$ cat src/rtl/tile_n_planner.sv
// tile_n_planner: computes the largest tile count whose activations, weights,
// bias and partial sums fit in the global buffer, using a bit-serial
// restoring divider. Handshake: start / busy / done.
// Optional feature macro: TILE_N_CLAMP_EN (clamps the quotient to TILE_N_MAX
// before alignment). The default build has no clamp.

`ifndef GLB_MAX_BYTES
`define GLB_MAX_BYTES 65536
`endif
`ifndef BYTES_I
`define BYTES_I 1
`endif
`ifndef BYTES_W
`define BYTES_W 1
`endif
`ifndef BYTES_P
`define BYTES_P 4
`endif

module tile_n_planner #(
  parameter int unsigned GLB_BYTES  = `GLB_MAX_BYTES,
  parameter int unsigned BYTES_I    = `BYTES_I,
  parameter int unsigned BYTES_W    = `BYTES_W,
  parameter int unsigned BYTES_P    = `BYTES_P,
  parameter int unsigned DIM_W      = 7,
  parameter int unsigned OUT_W      = 32,
  parameter int unsigned ALIGN_N    = 4,
  parameter int unsigned TILE_N_MAX = 256
) (
  input  logic             clk,
  input  logic             rst_n,
  input  logic             start,
  input  logic [1:0]       layer_type,
  input  logic [DIM_W-1:0] in_C,
  input  logic [DIM_W-1:0] out_C,
  input  logic [1:0]       kH,
  input  logic [1:0]       kW,
  input  logic [DIM_W-1:0] tile_D,
  input  logic [DIM_W-1:0] tile_K,
  input  logic [DIM_W-1:0] tile_D_f,
  input  logic [DIM_W-1:0] tile_K_f,
  input  logic [DIM_W-1:0] M1,
  input  logic [DIM_W-1:0] M2,
  input  logic [DIM_W-1:0] M3,
  output logic             busy,
  output logic             done,
  output logic [OUT_W-1:0] tile_n,
  output logic             err
);

  localparam int unsigned PW = OUT_W + 2;         // product / budget width
  localparam int unsigned RW = PW + 1;            // shifted remainder width
  localparam int unsigned CW = $clog2(OUT_W + 1); // divider step counter

  localparam logic [1:0] LT_PW  = 2'd0;
  localparam logic [1:0] LT_LIN = 2'd3;

  typedef enum logic [2:0] {
    S_IDLE,
    S_PREP,
    S_CHECK,
    S_DIV,
    S_FIN
  } state_t;

  state_t state, state_nx;

  // Control strobes from the FSM
  logic cap_en, prep_en, check_en, div_en, fin_en;

  // Captured request
  logic [1:0]       lt_r, kh_r, kw_r;
  logic [DIM_W-1:0] inc_r, outc_r, td_r, tk_r, tdf_r, tkf_r, m1_r, m2_r, m3_r;

  // Budget terms and divider state
  logic [PW-1:0]    f_q, b_q, p_q, d_q;
  logic [PW-1:0]    n_val;
  logic             bad;
  logic             err_flag;
  logic [OUT_W-1:0] quo;
  logic [PW-1:0]    rem;
  logic [RW-1:0]    rem_sh, rem_nx;
  logic             ge;
  logic [CW-1:0]    cnt;
  logic [OUT_W-1:0] q_cl, aligned;

  // Remaining budget after fixed costs; negative or zero divisor is infeasible
  assign n_val = PW'(GLB_BYTES) - f_q - b_q + p_q;
  assign bad   = n_val[PW-1] || (d_q == '0);

  // One restoring-division step: shift in next dividend bit, try subtract
  always_comb begin
    rem_sh = {rem, quo[OUT_W-1]};
    ge     = (rem_sh >= RW'(d_q));
    rem_nx = ge ? (rem_sh - RW'(d_q)) : rem_sh;
  end

  // Optional clamp, then per-layer-type alignment
  always_comb begin
`ifdef TILE_N_CLAMP_EN
    q_cl = (quo > OUT_W'(TILE_N_MAX)) ? OUT_W'(TILE_N_MAX) : quo;
`else
    q_cl = quo;
`endif
    if ((lt_r == LT_PW) || (lt_r == LT_LIN)) aligned = q_cl & ~OUT_W'(ALIGN_N - 1);
    else                                      aligned = q_cl;
  end

  // Channel counts travel with the request but do not enter the arithmetic
  logic unused_ok;
`ifdef TILE_N_CLAMP_EN
  assign unused_ok = ^{inc_r, outc_r};
`else
  assign unused_ok = ^{inc_r, outc_r, OUT_W'(TILE_N_MAX)};
`endif

  // State register
  always_ff @(posedge clk or negedge rst_n) begin
    if (!rst_n) state <= S_IDLE;
    else        state <= state_nx;
  end

  // Next-state and control strobes; start is blocked during the done cycle
  always_comb begin
    state_nx = state;
    cap_en   = 1'b0;
    prep_en  = 1'b0;
    check_en = 1'b0;
    div_en   = 1'b0;
    fin_en   = 1'b0;
    unique case (state)
      S_IDLE: begin
        if (start && !done) begin
          cap_en   = 1'b1;
          state_nx = S_PREP;
        end
      end
      S_PREP: begin
        prep_en  = 1'b1;
        state_nx = S_CHECK;
      end
      S_CHECK: begin
        check_en = 1'b1;
        state_nx = bad ? S_FIN : S_DIV;
      end
      S_DIV: begin
        div_en = 1'b1;
        if (cnt == CW'(OUT_W - 1)) state_nx = S_FIN;
      end
      S_FIN: begin
        fin_en   = 1'b1;
        state_nx = S_IDLE;
      end
      default: state_nx = S_IDLE;
    endcase
  end

  // Datapath and registered outputs
  always_ff @(posedge clk or negedge rst_n) begin
    if (!rst_n) begin
      lt_r     <= '0;
      kh_r     <= '0;
      kw_r     <= '0;
      inc_r    <= '0;
      outc_r   <= '0;
      td_r     <= '0;
      tk_r     <= '0;
      tdf_r    <= '0;
      tkf_r    <= '0;
      m1_r     <= '0;
      m2_r     <= '0;
      m3_r     <= '0;
      f_q      <= '0;
      b_q      <= '0;
      p_q      <= '0;
      d_q      <= '0;
      err_flag <= 1'b0;
      quo      <= '0;
      rem      <= '0;
      cnt      <= '0;
      busy     <= 1'b0;
      done     <= 1'b0;
      tile_n   <= '0;
      err      <= 1'b0;
    end else begin
      done <= 1'b0;
      if (cap_en) begin
        lt_r   <= layer_type;
        kh_r   <= kH;
        kw_r   <= kW;
        inc_r  <= in_C;
        outc_r <= out_C;
        td_r   <= tile_D;
        tk_r   <= tile_K;
        tdf_r  <= tile_D_f;
        tkf_r  <= tile_K_f;
        m1_r   <= M1;
        m2_r   <= M2;
        m3_r   <= M3;
        busy   <= 1'b1;
      end
      if (prep_en) begin
        f_q <= PW'(kh_r) * PW'(kw_r) * PW'(tdf_r) * PW'(tkf_r) * PW'(BYTES_W);
        b_q <= PW'(tk_r) * PW'(BYTES_P);
        p_q <= PW'(m2_r) * PW'(m3_r) * PW'(tk_r) * PW'(BYTES_P);
        d_q <= PW'(m1_r) * PW'(td_r) * PW'(BYTES_I)
             + PW'(m3_r) * PW'(tk_r) * PW'(BYTES_P);
      end
      if (check_en) begin
        err_flag <= bad;
        cnt      <= '0;
        rem      <= '0;
        if (|n_val[PW-1:OUT_W]) quo <= '1;
        else                    quo <= n_val[OUT_W-1:0];
      end
      if (div_en) begin
        rem <= PW'(rem_nx);
        quo <= {quo[OUT_W-2:0], ge};
        cnt <= cnt + CW'(1);
      end
      if (fin_en) begin
        done   <= 1'b1;
        busy   <= 1'b0;
        err    <= err_flag;
        tile_n <= err_flag ? '0 : aligned;
      end
    end
  end

endmodule

$ cat config.mk
export PLATFORM = asap7
export DESIGN_NAME = tile_n_planner
export DESIGN_NICKNAME = d
export VERILOG_FILES = /design/src/rtl/tile_n_planner.sv
export SDC_FILE = /design/constraint.sdc
export NUM_CORES = 1
export LEC_CHECK = 0
export BUFFER_PORTS_ARGS = -buffer_cell BUFx2_ASAP7_75t_R
export CAP_MARGIN = 20
export CORE_UTILIZATION = 49
export CORNER = BC
export CTS_CLUSTER_DIAMETER = 30
export DETAILED_ROUTE_END_ITERATION = 8
export GPL_TIMING_DRIVEN = 0
export PLACE_DENSITY = 0.68
export SYNTH_ARGS = -nofsm -noshare
export SYNTH_HDL_FRONTEND = slang
export SYNTH_SLANG_ARGS = --single-unit
$ cat constraint.sdc
# times in ps, capacitances in fF
create_clock -name clk -period 1070 [get_ports clk]
set_clock_uncertainty 10 [all_clocks]
set_input_delay 53.5 -clock clk [delete_from_list [all_inputs] [get_ports clk]]
set_output_delay 53.5 -clock clk [all_outputs]
set_load 2 [all_outputs]
Yosys cells after proc, flatten, opt, wreduce, memory -nomap -nowiden

Cells that the tools add are included.

Multipliers: 7
Reduce and logical (&&, ||, !) cells: 11
Mux-type cells: 23
$lt $le $gt $ge: 1
$add $sub $neg: 6
Eq/ne operators: 8

Operator list:

| cell                     | number |
|---|---|
| $mux W32                 | 4 |
| $mux W34                 | 3 |
| $mul A7 B7 Y14           | 3 |
| $ge A35 B34 Y1           | 1 |
| $logic_not A34 Y1        | 1 |
| $sub A34 B34 Y34         | 1 |
| $add A20 B24 Y25         | 1 |
| $mul A14 B7 Y21          | 1 |
| $sub A19 B10 Y20         | 1 |
| $sub A17 B18 Y19 const A | 1 |
| $mul A11 B7 Y18          | 1 |
| $add A14 B16 Y17         | 1 |
| $mux W6                  | 2 |
| $pmux W3 S4              | 1 |
| $mul A4 B7 Y11           | 1 |
| $mux W1                  | 9 |
| $mux W3                  | 3 |
| $add A6 B1 Y6 const B    | 1 |
| $eq A3 B2 Y1 const B     | 2 |
| $eq A6 B5 Y1 const B     | 1 |
| $mul A2 B2 Y4            | 1 |
| $ne A2 B2 Y1 const B     | 2 |
| $reduce_bool A2 Y1       | 2 |
| $eq A3 B1 Y1 const B     | 1 |
| 10 further kinds         | 11 |

Register bits: 246
Bits of input ports: 72
Logic and storage cells: 79

Longest topological paths before layout

Gate-level depths: netlist of run 1.

Depth in word-level cells: 7
Gate-level depth with buffers: 40
Depth with buffers taken out: 38

Worst setup path after synthesis of run 1

OpenSTA, ideal clock, no wires.

Path kind: reg-to-reg
From: register m3_r[1]
To: register p_q[20]
Slack: 156.1 ps
Setup time: 14.8 ps
Stages on the path, launching flop included: 39
Buffers on the path: 3
Arrival: 889.1 ps
Period minus slack after synthesis: 913.9 ps
Data required time: 1045.2 ps
Path through: DFFASRHQNx1 BUFx2 BUFx2 NOR2x1 FAx1 XOR2x2 FAx1 INVx1 FAx1 INVx1 FAx1 BUFx2 NOR2x1 FAx1 INVx1 FAx1 INVx1 FAx1 [3 not listed] FAx1 INVx1 FAx1 INVx1 FAx1 INVx1 FAx1 MAJx2 MAJx2 MAJx2 MAJx2 AO21x1 OA211x2 OA21x2 AO21x1 XOR2x2 XNOR2x2 AO21x1

Cells in the longest elaborated chain, start to end: 2

Ends and longest elaborated chain:

| what                     | RTL line | text |
|---|---|---|
| start: declaration       | 73       | `logic [DIM_W-1:0] inc_r, outc_r, td_r, tk_r, tdf_r, tkf_r, m1_r, m2_r, m3_r;` |
| start signal: assignment | 172      | `m3_r <= '0;` |
| start signal: assignment | 199      | `m3_r <= M3;` |
| $mul A7 B7 Y14           | 205      | `p_q <= PW'(m2_r) * PW'(m3_r) * PW'(tk_r) * PW'(BYTES_P);` |
| $mul A14 B7 Y21          | 205      |  |
| end signal: assignment   | 205      |  |
| end: declaration         | 76       | `logic [PW-1:0] f_q, b_q, p_q, d_q;` |

Every way passes these cells.
A chain may end at the register's enable or synchronous reset.

Worst setup path after layout of run 1

Same ends and word-level chain as after synthesis.

==> results of run 1 <==
==> per-stage QoR <==
stage / instances / hold WS [ps] / instance area (sq um) / util
floorplan: 3045 / 26.6 / 365 / -
global placement: 3385 / 28.0 / 379 / 0.527
detailed placement: 3388 / 28.1 / 380 / 0.529
CTS: 3521 / 0.0304 / 394 / 0.548
global route: 3522 / 0.938 / 394 / 0.548
finish: 3522 / 6.02 / 394 / 0.548
==> critical path, delay by kind of cell (launching register included) <==
| family | cells | cell delay, ps |
|---|---|---|
| compound gates | 5 | 100 |
| xor+xnor | 3 | 82 |
| fa+ha+maj | 16 | 463 |
| buf+inv | 12 | 221 |
| flops | 1 | 49 |
| simple gates | 2 | 36 |
==> worst max path at each step <==
| stage | depth (start not counted) | slack, ps | start | to |
|---|---|---|---|---|
| 3_3_place_gp | 38 | 105 | m3_r[1]$_DFFE_PN0P_ | p_q[20]$_DFFE_PN0P_ |
| 4_1_cts | 38 | 86 | m3_r[1]$_DFFE_PN0P_ | p_q[20]$_DFFE_PN0P_ |
| 5_1_grt | 38 | 44 | m3_r[1]$_DFFE_PN0P_ | p_q[20]$_DFFE_PN0P_ |
| 3_5_place_dp | 38 | 92 | m3_r[1]$_DFFE_PN0P_ | p_q[20]$_DFFE_PN0P_ |
| 6_report | 38 | 82 | m3_r[1]$_DFFE_PN0P_ | p_q[20]$_DFFE_PN0P_ |
| 2_1_floorplan | 38 | 156 | m3_r[1]$_DFFE_PN0P_ | p_q[20]$_DFFE_PN0P_ |
==> cell families after synthesis <==
group / synth area share
AO/OA/AOI/OAI: 0.161
XOR/XNOR: 0.125
adder cells (fa/ha/maj): 0.148
buffers and inverters: 0.0882
flip-flops: 0.244
other: 0.000123
AND/OR/NAND/NOR: 0.234
==> sequential cells by signal (all words and copies together), names as in the netlist, 17 cells and up <==
| signal | cells |
|---|---|
| p_q | 21 |
| f_q | 18 |
| q_cl | 32 |
| rem | 34 |
| d_q | 17 |
| tile_n | 32 |
==> cell usage in the layout, fill, tap and decap left out, types with 22 or more instances in the layout <==
| cell type | netlist | layout |
|---|---|---|
| AO21x1_ASAP7_75t_R | 177 | 177 |
| OA211x2_ASAP7_75t_R | 38 | 38 |
| OR3x1_ASAP7_75t_R | 99 | 99 |
| XNOR2x2_ASAP7_75t_R | 208 | 208 |
| INVx1_ASAP7_75t_R | 431 | 431 |
| XOR2x2_ASAP7_75t_R | 64 | 64 |
| AO221x1_ASAP7_75t_R | 22 | 22 |
| NOR2x1_ASAP7_75t_R | 354 | 354 |
| DFFASRHQNx1_ASAP7_75t_R | 229 | 229 |
| AND3x1_ASAP7_75t_R | 75 | 75 |
| NAND2x1_ASAP7_75t_R | 110 | 110 |
| TIEHIx1_ASAP7_75t_R | 1 | 229 |
| BUFx2_ASAP7_75t_R | 159 | 358 |
| FAx1_ASAP7_75t_R | 212 | 212 |
| AND2x2_ASAP7_75t_R | 77 | 77 |
| OR2x2_ASAP7_75t_R | 118 | 118 |
| OA21x2_ASAP7_75t_R | 82 | 82 |
| AND4x1_ASAP7_75t_R | 35 | 35 |
| OAI21x1_ASAP7_75t_R | 76 | 76 |
| MAJx2_ASAP7_75t_R | 70 | 70 |
| AOI21x1_ASAP7_75t_R | 26 | 26 |
==> final cells by class <==
type / instances / area, sq um / share of cell area
Multi-Input combinational cell: 1989 / 237 / 0.601
Sequential cell: 229 / 86.8 / 0.220
Inverter: 431 / 18.9 / 0.0478
Timing Repair Buffer: 203 / 15.6 / 0.0395
Buffer: 167 / 12.5 / 0.0316
Tie cell: 229 / 10.0 / 0.0254
Tap cell: 248 / 7.23 / 0.0183
Clock buffer: 15 / 4.37 / 0.0111
Clock inverter: 11 / 1.75 / 0.00444
==> layer usage <==
metal	up-vias	global-route usage	share of wire	routed length, microns
M7	-	0	0	0
M3	1342	0.235	0.53	3890
M2	14300	0.253	0.36	2670
M5	0	0.0119	0.016	116
M1	9228	-	-	-
M4	76	0.0143	0.088	645
M6	0	0	0	0
==> metrics.csv, run 1 <==
metric,value,unit
outcome,completed,
detail-route-antenna-nets,0,
finalWorstPathRequiredPeriod,988,ps
crit_path_end_kind,register,
cts_root_buffer,BUFx8_ASAP7_75t_R,
design.final.nets,3549,
final-setup-viol-count,0,
cp_max_fo,10,
coreArea,719,sq um
hold_path.class,input port to register,
placementRows,99,
synth_top_area_frac,0.244,
overall_track_demand_over_capacity_in_global_routing,0.106,
syn-mean-instance-area,0.126,sq um
floorplan.die.height,28.9,microns
holdPathStages,3,
areaGrowthSynthToFinish,11.0,%
worstSetupPathType,register to register,
tritoncts,built,
ctsHoldBuffers,107,
worst_path_slowest_cell,FAx1_ASAP7_75t_R,
place_congestion,0.596,
cts.clk_slew.worst_paths,15,ps
clock_sink_count,229,
slew_headroom,0.423,
antennaDiodeCount,0,
ctsLongestPathBuffers,3,
grt_first_pass_wirelength,11800,microns
arrival,1026,ps
pre_cts_ws,91.9,ps
synth_area,355,sq um
die_x,28.9,microns
whs_endpoint,tkf_r[1]$_DFFE_PN0P_,
hold_violations,0,
drt-wirelength-per-cell,2.08,microns
r2r_slack,82,ps
number_of_port_buffers,92,
maxClockFrequency,1.01,GHz
drt_first_iter_violations,566,
setup_repair_after_global_routing_missed_its_margin,false,
timing.reg2reg.worst_path_depth,38,
ys_seq_area_frac,0.244,
ioPinCount,107,
initial_standard_cell_utilization_of_the_core,0.494,
yosys.cell_count.top_type,INVx1_ASAP7_75t_R,
yosys_warnings,1,
grt_start_max_net_pins,92,
post_synth_inst_count,2817,
timing_max_transition_violations_final,0,
first_pass_iters,4,
final_critical_path_setup_slack,82.4,ps
route.detailed.vias_per_inst,7.09,
setup.worst_path.start_class,register,
cp.required,1108,ps
num_vias,25000,
slowest_stage_delay_on_critical_path,54,ps
post-cts-setup-buffer-count,0,
place.detailed.hpwl,6010,microns
fp.dieArea,837,sq um
hold_start,tile_K_f[1],
r2r_start,m3_r[1]$_DFFE_PN0P_,
via_count_of_the_first_global_routing_pass,23600,
share_of_the_clock_period_used_by_the_worst_path,0.923,
post_detailed_routing_wire_length,7320,microns
grt_overflow_total,0,
synth_top_cells_by_area,"DFFASRHQNx1_ASAP7_75t_R (24%), FAx1_ASAP7_75t_R (12%), XNOR2x2_ASAP7_75t_R (9.4%)",
ys_types,44,
dominantRegCellSynth,DFFASRHQNx1_ASAP7_75t_R,
synth_seq_cells,229,
synth_top_cell_by_area,DFFASRHQNx1_ASAP7_75t_R,
cts_buffers,15,
tightestPinTransition,185,ps
async_reset_ff_frac,1.00,
remaining_drc_errors,0,
post_cts.resized_instances,0,
ctsHtreeMaxLevel,1,
crit_path_frequent_cell,FAx1_ASAP7_75t_R,
synth_common_cells,"INVx1_ASAP7_75t_R (431), NOR2x1_ASAP7_75t_R (354), DFFASRHQNx1_ASAP7_75t_R (229)",
drive_above_1_share,0.332,
worst_skew_pair.late_latency,68,ps
fin_tns_setup,0,ps
cap_violations,0,
fillerInstances,3708,
regToRegEndpoint,p_q[20]$_DFFE_PN0P_,
Power of run 1 is not shown: default switching activity piles up to over one toggle a cycle in this logic, so the estimate is an artifact.
==> run 2: changes to the inputs <==
Settings changed: RECOVER_POWER set to 25.
Clock period 1070 ps to 1225 ps, I/O delays scaled along.
==> run 2 against run 1 <==
Compared with the run above: sequential share of layout area is 0.24 points higher; setup slack gained 160 ps; die area is the same; first-iteration DRC count fell by 7.8%; worst hold slack improved by 1.8 ps; wire length decreased by 0.38%; global-route usage decreased by 0.062 points; critical path depth stayed put; final cell count down 1.5%; non-clock buffer count is 52 lower.
==> metrics.csv, run 2 (synthesis gave the netlist of run 1 again) <==
metric,value,unit,change
outcome,completed,,
timing.reg2reg.worst_path_depth,38,,unchanged
ctsLongestPathBuffers,3,,unchanged
first_pass_iters,4,,unchanged
post_detailed_routing_wire_length,7290,microns,-0.38%
tightestPinTransition,312,ps,+128 ps
coreArea,719,sq um,unchanged
remaining_drc_errors,0,,unchanged
die_x,28.9,microns,unchanged
overall_track_demand_over_capacity_in_global_routing,0.106,,-0.000616
drt-wirelength-per-cell,2.10,microns,+1.1%
crit_path_end_kind,register,,
worstSetupPathType,register to register,,
arrival,1024,ps,-2 ps
place_congestion,0.596,,unchanged
cap_violations,0,,unchanged
layout.cells.most_common,INVx1_ASAP7_75t_R,,
cts_buffers,15,,unchanged
number_of_port_buffers,92,,unchanged
route.detailed.vias_per_inst,7.13,,+0.50%
fin_tns_setup,0,ps,unchanged
num_vias,24700,,-0.98%
hold_violations,0,,unchanged
commonest_cells_after_routing_fill_and_taps_aside,"INVx1_ASAP7_75t_R (431), NOR2x1_ASAP7_75t_R (354), BUFx2_ASAP7_75t_R (308)",,
areaGrowthSynthToFinish,9.74,%,
slowest_stage_delay_on_critical_path,53,ps,about the same
tritoncts,built,,
share_of_the_clock_period_used_by_the_worst_path,0.804,,-0.119
grt_first_pass_wirelength,11700,microns,-0.67%
via_count_of_the_first_global_routing_pass,23400,,-0.84%
cts_root_buffer,BUFx8_ASAP7_75t_R,,
largest_reg_flops,34,,unchanged
route.m3.wl,3870,microns,-0.46%
design.final.nets,3497,,-1.5%
antennaDiodeCount,0,,unchanged
fp.dieArea,837,sq um,unchanged
timing_max_transition_violations_final,0,,unchanged
drive_above_1_share,0.321,,-0.0108
floorplan.die.height,28.9,microns,unchanged
multiInputGateArea,237,sq um,unchanged
dpl_cell_area,380,sq um,unchanged
r2r_start,m3_r[1]$_DFFE_PN0P_,,
initial_standard_cell_utilization_of_the_core,0.494,,unchanged
clock_sink_count,229,,unchanged
hold_start,M1[3],,
holdPathStages,3,,unchanged
ctsHoldBuffers,56,,-48%
slew_headroom,0.0238,,-0.399
drt_first_iter_violations,522,,-7.8%
post-cts-setup-buffer-count,0,,unchanged
whs_endpoint,m1_r[3]$_DFFE_PN0P_,,
worst_path_slowest_cell,FAx1_ASAP7_75t_R,,
setup.worst_path.start_class,register,,
worst_skew_pair.late_latency,66,ps,about the same
fillerInstances,3730,,+0.59%
grt_start_max_net_pins,92,,unchanged
crit_path_frequent_cell,FAx1_ASAP7_75t_R,,
hold_path.class,input port to register,,
final_critical_path_setup_slack,240,ps,+158 ps
grt_overflow_total,0,,unchanged
r2r_slack,240,ps,+158 ps
top_register,rem,,
cp.required,1265,ps,+156 ps
pre_cts_ws,247,ps,+155 ps
cp_max_fo,10,,unchanged
ctsHtreeMaxLevel,1,,unchanged
place.detailed.hpwl,6010,microns,unchanged
cts.clk_slew.worst_paths,17,ps,+2 ps
detail-route-antenna-nets,0,,unchanged
regToRegEndpoint,p_q[20]$_DFFE_PN0P_,,
post_cts.resized_instances,0,,unchanged
finalWorstPathRequiredPeriod,985,ps,-3.00 ps
design_area_final,390,sq um,-1.1%
ioPinCount,107,,unchanged
maxClockFrequency,1.02,GHz,+0.30%
seqCellArea,86.8,sq um,unchanged
final-setup-viol-count,0,,unchanged
route.m4.wl,629,microns,-2.5%
post-route-util,0.542,,-0.00598
placementRows,99,,unchanged
setup_repair_after_global_routing_missed_its_margin,false,,
wl_m2,2670,microns,+0.19%
-- run 2: cell types whose count changed in the layout (fill, tap and decap cells not counted) --
cell                 previous run  this run
BUFx4_ASAP7_75t_R               0         1
BUFx5_ASAP7_75t_R               1         0
BUFx2_ASAP7_75t_R             358       308
BUFx16f_ASAP7_75t_R            15        13
-- run 2: area by class of cell --
| type | count | share of cell area |
|---|---|---|
| Buffer | 167 | 0.0320 |
| Clock buffer | 15 | 0.0112 |
| Clock inverter | 11 | 0.00449 |
| Inverter | 431 | 0.0484 |
| Multi-Input combinational cell | 1989 | 0.608 |
| Sequential cell | 229 | 0.223 |
| Tap cell | 248 | 0.0185 |
| Tie cell | 229 | 0.0257 |
| Timing Repair Buffer | 151 | 0.0289 |
-- run 2: how the worst max path moves through the flow --
stage,from,to,cells past startpoint
after floorplan,m3_r[1]$_DFFE_PN0P_,p_q[20]$_DFFE_PN0P_,38
after global placement,m3_r[1]$_DFFE_PN0P_,p_q[20]$_DFFE_PN0P_,38
after detailed placement,m3_r[1]$_DFFE_PN0P_,p_q[20]$_DFFE_PN0P_,38
after CTS,m3_r[1]$_DFFE_PN0P_,p_q[20]$_DFFE_PN0P_,38
after global routing,m3_r[1]$_DFFE_PN0P_,p_q[20]$_DFFE_PN0P_,38
final,m3_r[1]$_DFFE_PN0P_,p_q[20]$_DFFE_PN0P_,38
-- run 2: layer usage --
metal,GRT usage,part of all wire
M4,0.0143,0.086
M5,0.0118,0.016
M7,0,0
M3,0.233,0.53
M2,0.251,0.37
M6,0,0
-- run 2: through the flow --
step           hold slack [ps]  cells
2_1_floorplan             26.9   3045
3_3_place_gp              28.0   3385
4_1_cts                   4.73   3470
3_5_place_dp              28.1   3388
6_report                  7.85   3470
5_1_grt                   3.33   3470
-- run 2: worst max-delay path: cells and delay by family (launching register included) --
| family | cells | cell delay (ps) |
|---|---|---|
| AO/OA/AOI/OAI | 5 | 100 |
| AND/OR/NAND/NOR | 2 | 36 |
| XOR/XNOR | 3 | 82 |
| buffers and inverters | 12 | 221 |
| adder cells (fa/ha/maj) | 16 | 461 |
| flip-flops | 1 | 49 |
Power of run 2 is left out for the same reason.
==> run 3: changes to the inputs <==
Settings changed: PLACE_DENSITY 0.68 to 0.7.
Clock period 1225 ps to 870 ps, I/O delays scaled along.
==> run 3 against run 2 <==
Compared with the run above: the flow now finishes with violations (setup timing); critical path depth stayed put; count of clock-buffer cells in the layout is 4 higher; global-route usage is 0.34 points higher; sequential share of layout area is 0.87 points lower; wire length is 3.3% higher; critical endpoint unchanged.
==> metrics.csv, run 3 (synthesis gave the netlist of run 1 again) <==
metric,value,unit,change
hold_violations,0,,unchanged
ioPinCount,107,,unchanged
ctsLongestPathBuffers,3,,unchanged
post_detailed_routing_wire_length,7530,microns,+3.3%
commonest_cells_after_routing_fill_and_taps_aside,"INVx1_ASAP7_75t_R (428), BUFx2_ASAP7_75t_R (390), NOR2x1_ASAP7_75t_R (345)",,
slowest_stage_delay_on_critical_path,46,ps,-7 ps
ctsHtreeMaxLevel,1,,unchanged
antennaDiodeCount,0,,unchanged
worstSetupPathType,register to register,,
seqCellArea,86.8,sq um,unchanged
share_of_the_clock_period_used_by_the_worst_path,1.02,,+0.212
route.m4.wl,739,microns,+17%
multiInputGateArea,238,sq um,+0.28%
remaining_drc_errors,0,,unchanged
pre_cts_ws,-80.6,ps,-328 ps
drive_above_1_share,0.361,,+0.0399
route.detailed.vias_per_inst,7.05,,-1.1%
clock_sink_count,229,,unchanged
timing_max_transition_violations_final,0,,unchanged
detail-route-antenna-nets,0,,unchanged
design_area_final,406,sq um,+4.1%
timing.reg2reg.worst_path_depth,38,,unchanged
place_congestion,0.600,,+0.62%
drt-wirelength-per-cell,2.07,microns,-1.7%
drt_first_iter_violations,621,,+19%
fillerInstances,3621,,-2.9%
route.m3.wl,4050,microns,+4.5%
violations,setup timing,,
grt_first_pass_wirelength,12100,microns,+3.5%
num_vias,25700,,+3.9%
worst_skew_pair.late_latency,68,ps,+2 ps
slew_headroom,0.0516,,+0.0278
areaGrowthSynthToFinish,14.2,%,
maxClockFrequency,1.13,GHz,+11%
cap_violations,0,,unchanged
cts.clk_slew.worst_paths,16,ps,-2 ps
hold_path.class,input port to register,,
grt_overflow_total,0,,unchanged
top_register,rem,,
cts_root_buffer,BUFx8_ASAP7_75t_R,,
die_x,28.9,microns,unchanged
setup.worst_path.start_class,register,,
layout.cells.most_common,INVx1_ASAP7_75t_R,,
fp.dieArea,837,sq um,unchanged
setup_repair_after_global_routing_missed_its_margin,true,,
worst_path_slowest_cell,DFFASRHQNx1_ASAP7_75t_R,,
final-setup-viol-count,3,,+3
grt_start_max_net_pins,81,,-12%
finalWorstPathRequiredPeriod,884,ps,-101 ps
holdPathStages,4,,+1
crit_path_frequent_cell,FAx1_ASAP7_75t_R,,
coreArea,719,sq um,unchanged
final_critical_path_setup_slack,-14.0,ps,-254 ps
arrival,926,ps,-99 ps
initial_standard_cell_utilization_of_the_core,0.494,,unchanged
wl_m2,2640,microns,-1.3%
cts_buffers,15,,unchanged
tritoncts,built,,
cp.required,912,ps,-353 ps
number_of_port_buffers,92,,unchanged
place.detailed.hpwl,5980,microns,-0.41%
cp_max_fo,4,,-6
dpl_cell_area,381,sq um,+0.23%
tightestPinTransition,303,ps,-8.89 ps
design.final.nets,3673,,+5.0%
outcome,finished with violations,,
overall_track_demand_over_capacity_in_global_routing,0.109,,+0.00344
placementRows,99,,unchanged
crit_path_end_kind,register,,
via_count_of_the_first_global_routing_pass,24600,,+4.9%
floorplan.die.height,28.9,microns,unchanged
first_pass_iters,5,,+1
largest_reg_flops,34,,unchanged
==> run 3: cell count changes in the layout (fill, tap and decap cells not counted), sizes merged <==
cell     delta
BUF       +180
INV         -2
CKINVDC     -2
==> run 3: metrics by stage <==
step / instances / utilization / setup TNS (ps) / hold slack, ps
detailed placement: 3388 / 0.530 / -448 / 28.2
global route: 3646 / 0.564 / -157 / 1.54
floorplan: 3045 / - / -26.0 / 16.6
finish: 3646 / 0.564 / -24.5 / 1.93
CTS: 3620 / 0.562 / -17.5 / 0.0384
global placement: 3385 / 0.529 / -371 / 28.0
==> run 3: routing by layer <==
metal | share of wire | GRT usage
M3 | 0.54 | 0.245
M5 | 0.014 | 0.0112
M7 | 0 | 0
M4 | 0.098 | 0.0192
M2 | 0.35 | 0.251
M6 | 0 | 0
==> run 3: layout make-up <==
cell class | count | area share
repair buffers | 329 | 0.0627
clock buffers | 19 | 0.0124
plain buffers | 165 | 0.0335
well taps | 248 | 0.0178
tie cells | 229 | 0.0247
multi-input cells | 1989 | 0.586
clock inverters | 7 | 0.00226
flip-flops and latches | 229 | 0.214
inverters | 431 | 0.0466
==> run 3: worst max-delay path, delay by kind of cell, from the launching register on <==
kind                     cells  cell delay [ps]
adder cells (fa/ha/maj)     16              434
buffers and inverters       12              178
AO/OA/AOI/OAI                5               94
XOR/XNOR                     3               79
flip-flops                   1               46
AND/OR/NAND/NOR              2               18
==> run 3: worst paths after layout <==
path,start,end,slack (ps)
max,m3_r[1]$_DFFE_PN0P_,p_q[20]$_DFFE_PN0P_,-14
min,tile_D[6],td_r[6]$_DFFE_PN0P_,2
max reg2reg,m3_r[1]$_DFFE_PN0P_,p_q[20]$_DFFE_PN0P_,-14
min reg2reg,tile_n[8]$_DFFE_PN0P_,tile_n[8]$_DFFE_PN0P_,28
max in group asynchronous,rst_n,m2_r[6]$_DFFE_PN0P_,657
min in group asynchronous,rst_n,rem[24]$_DFFE_PN0P_,15
==> run 3: repair_timing <==
| item | 4_1_cts | 5_1_grt |
|---|---|---|
| setup buffers | 49 | 27 |
| setup endpoints to repair | 11 | 8 |
| hold endpoints to repair | 80 | 0 |
| hold buffers | 158 | 0 |
| resized for setup | 28 | 11 |
| pin swaps | 54 | 50 |
Power of run 3 is left out for the same reason.
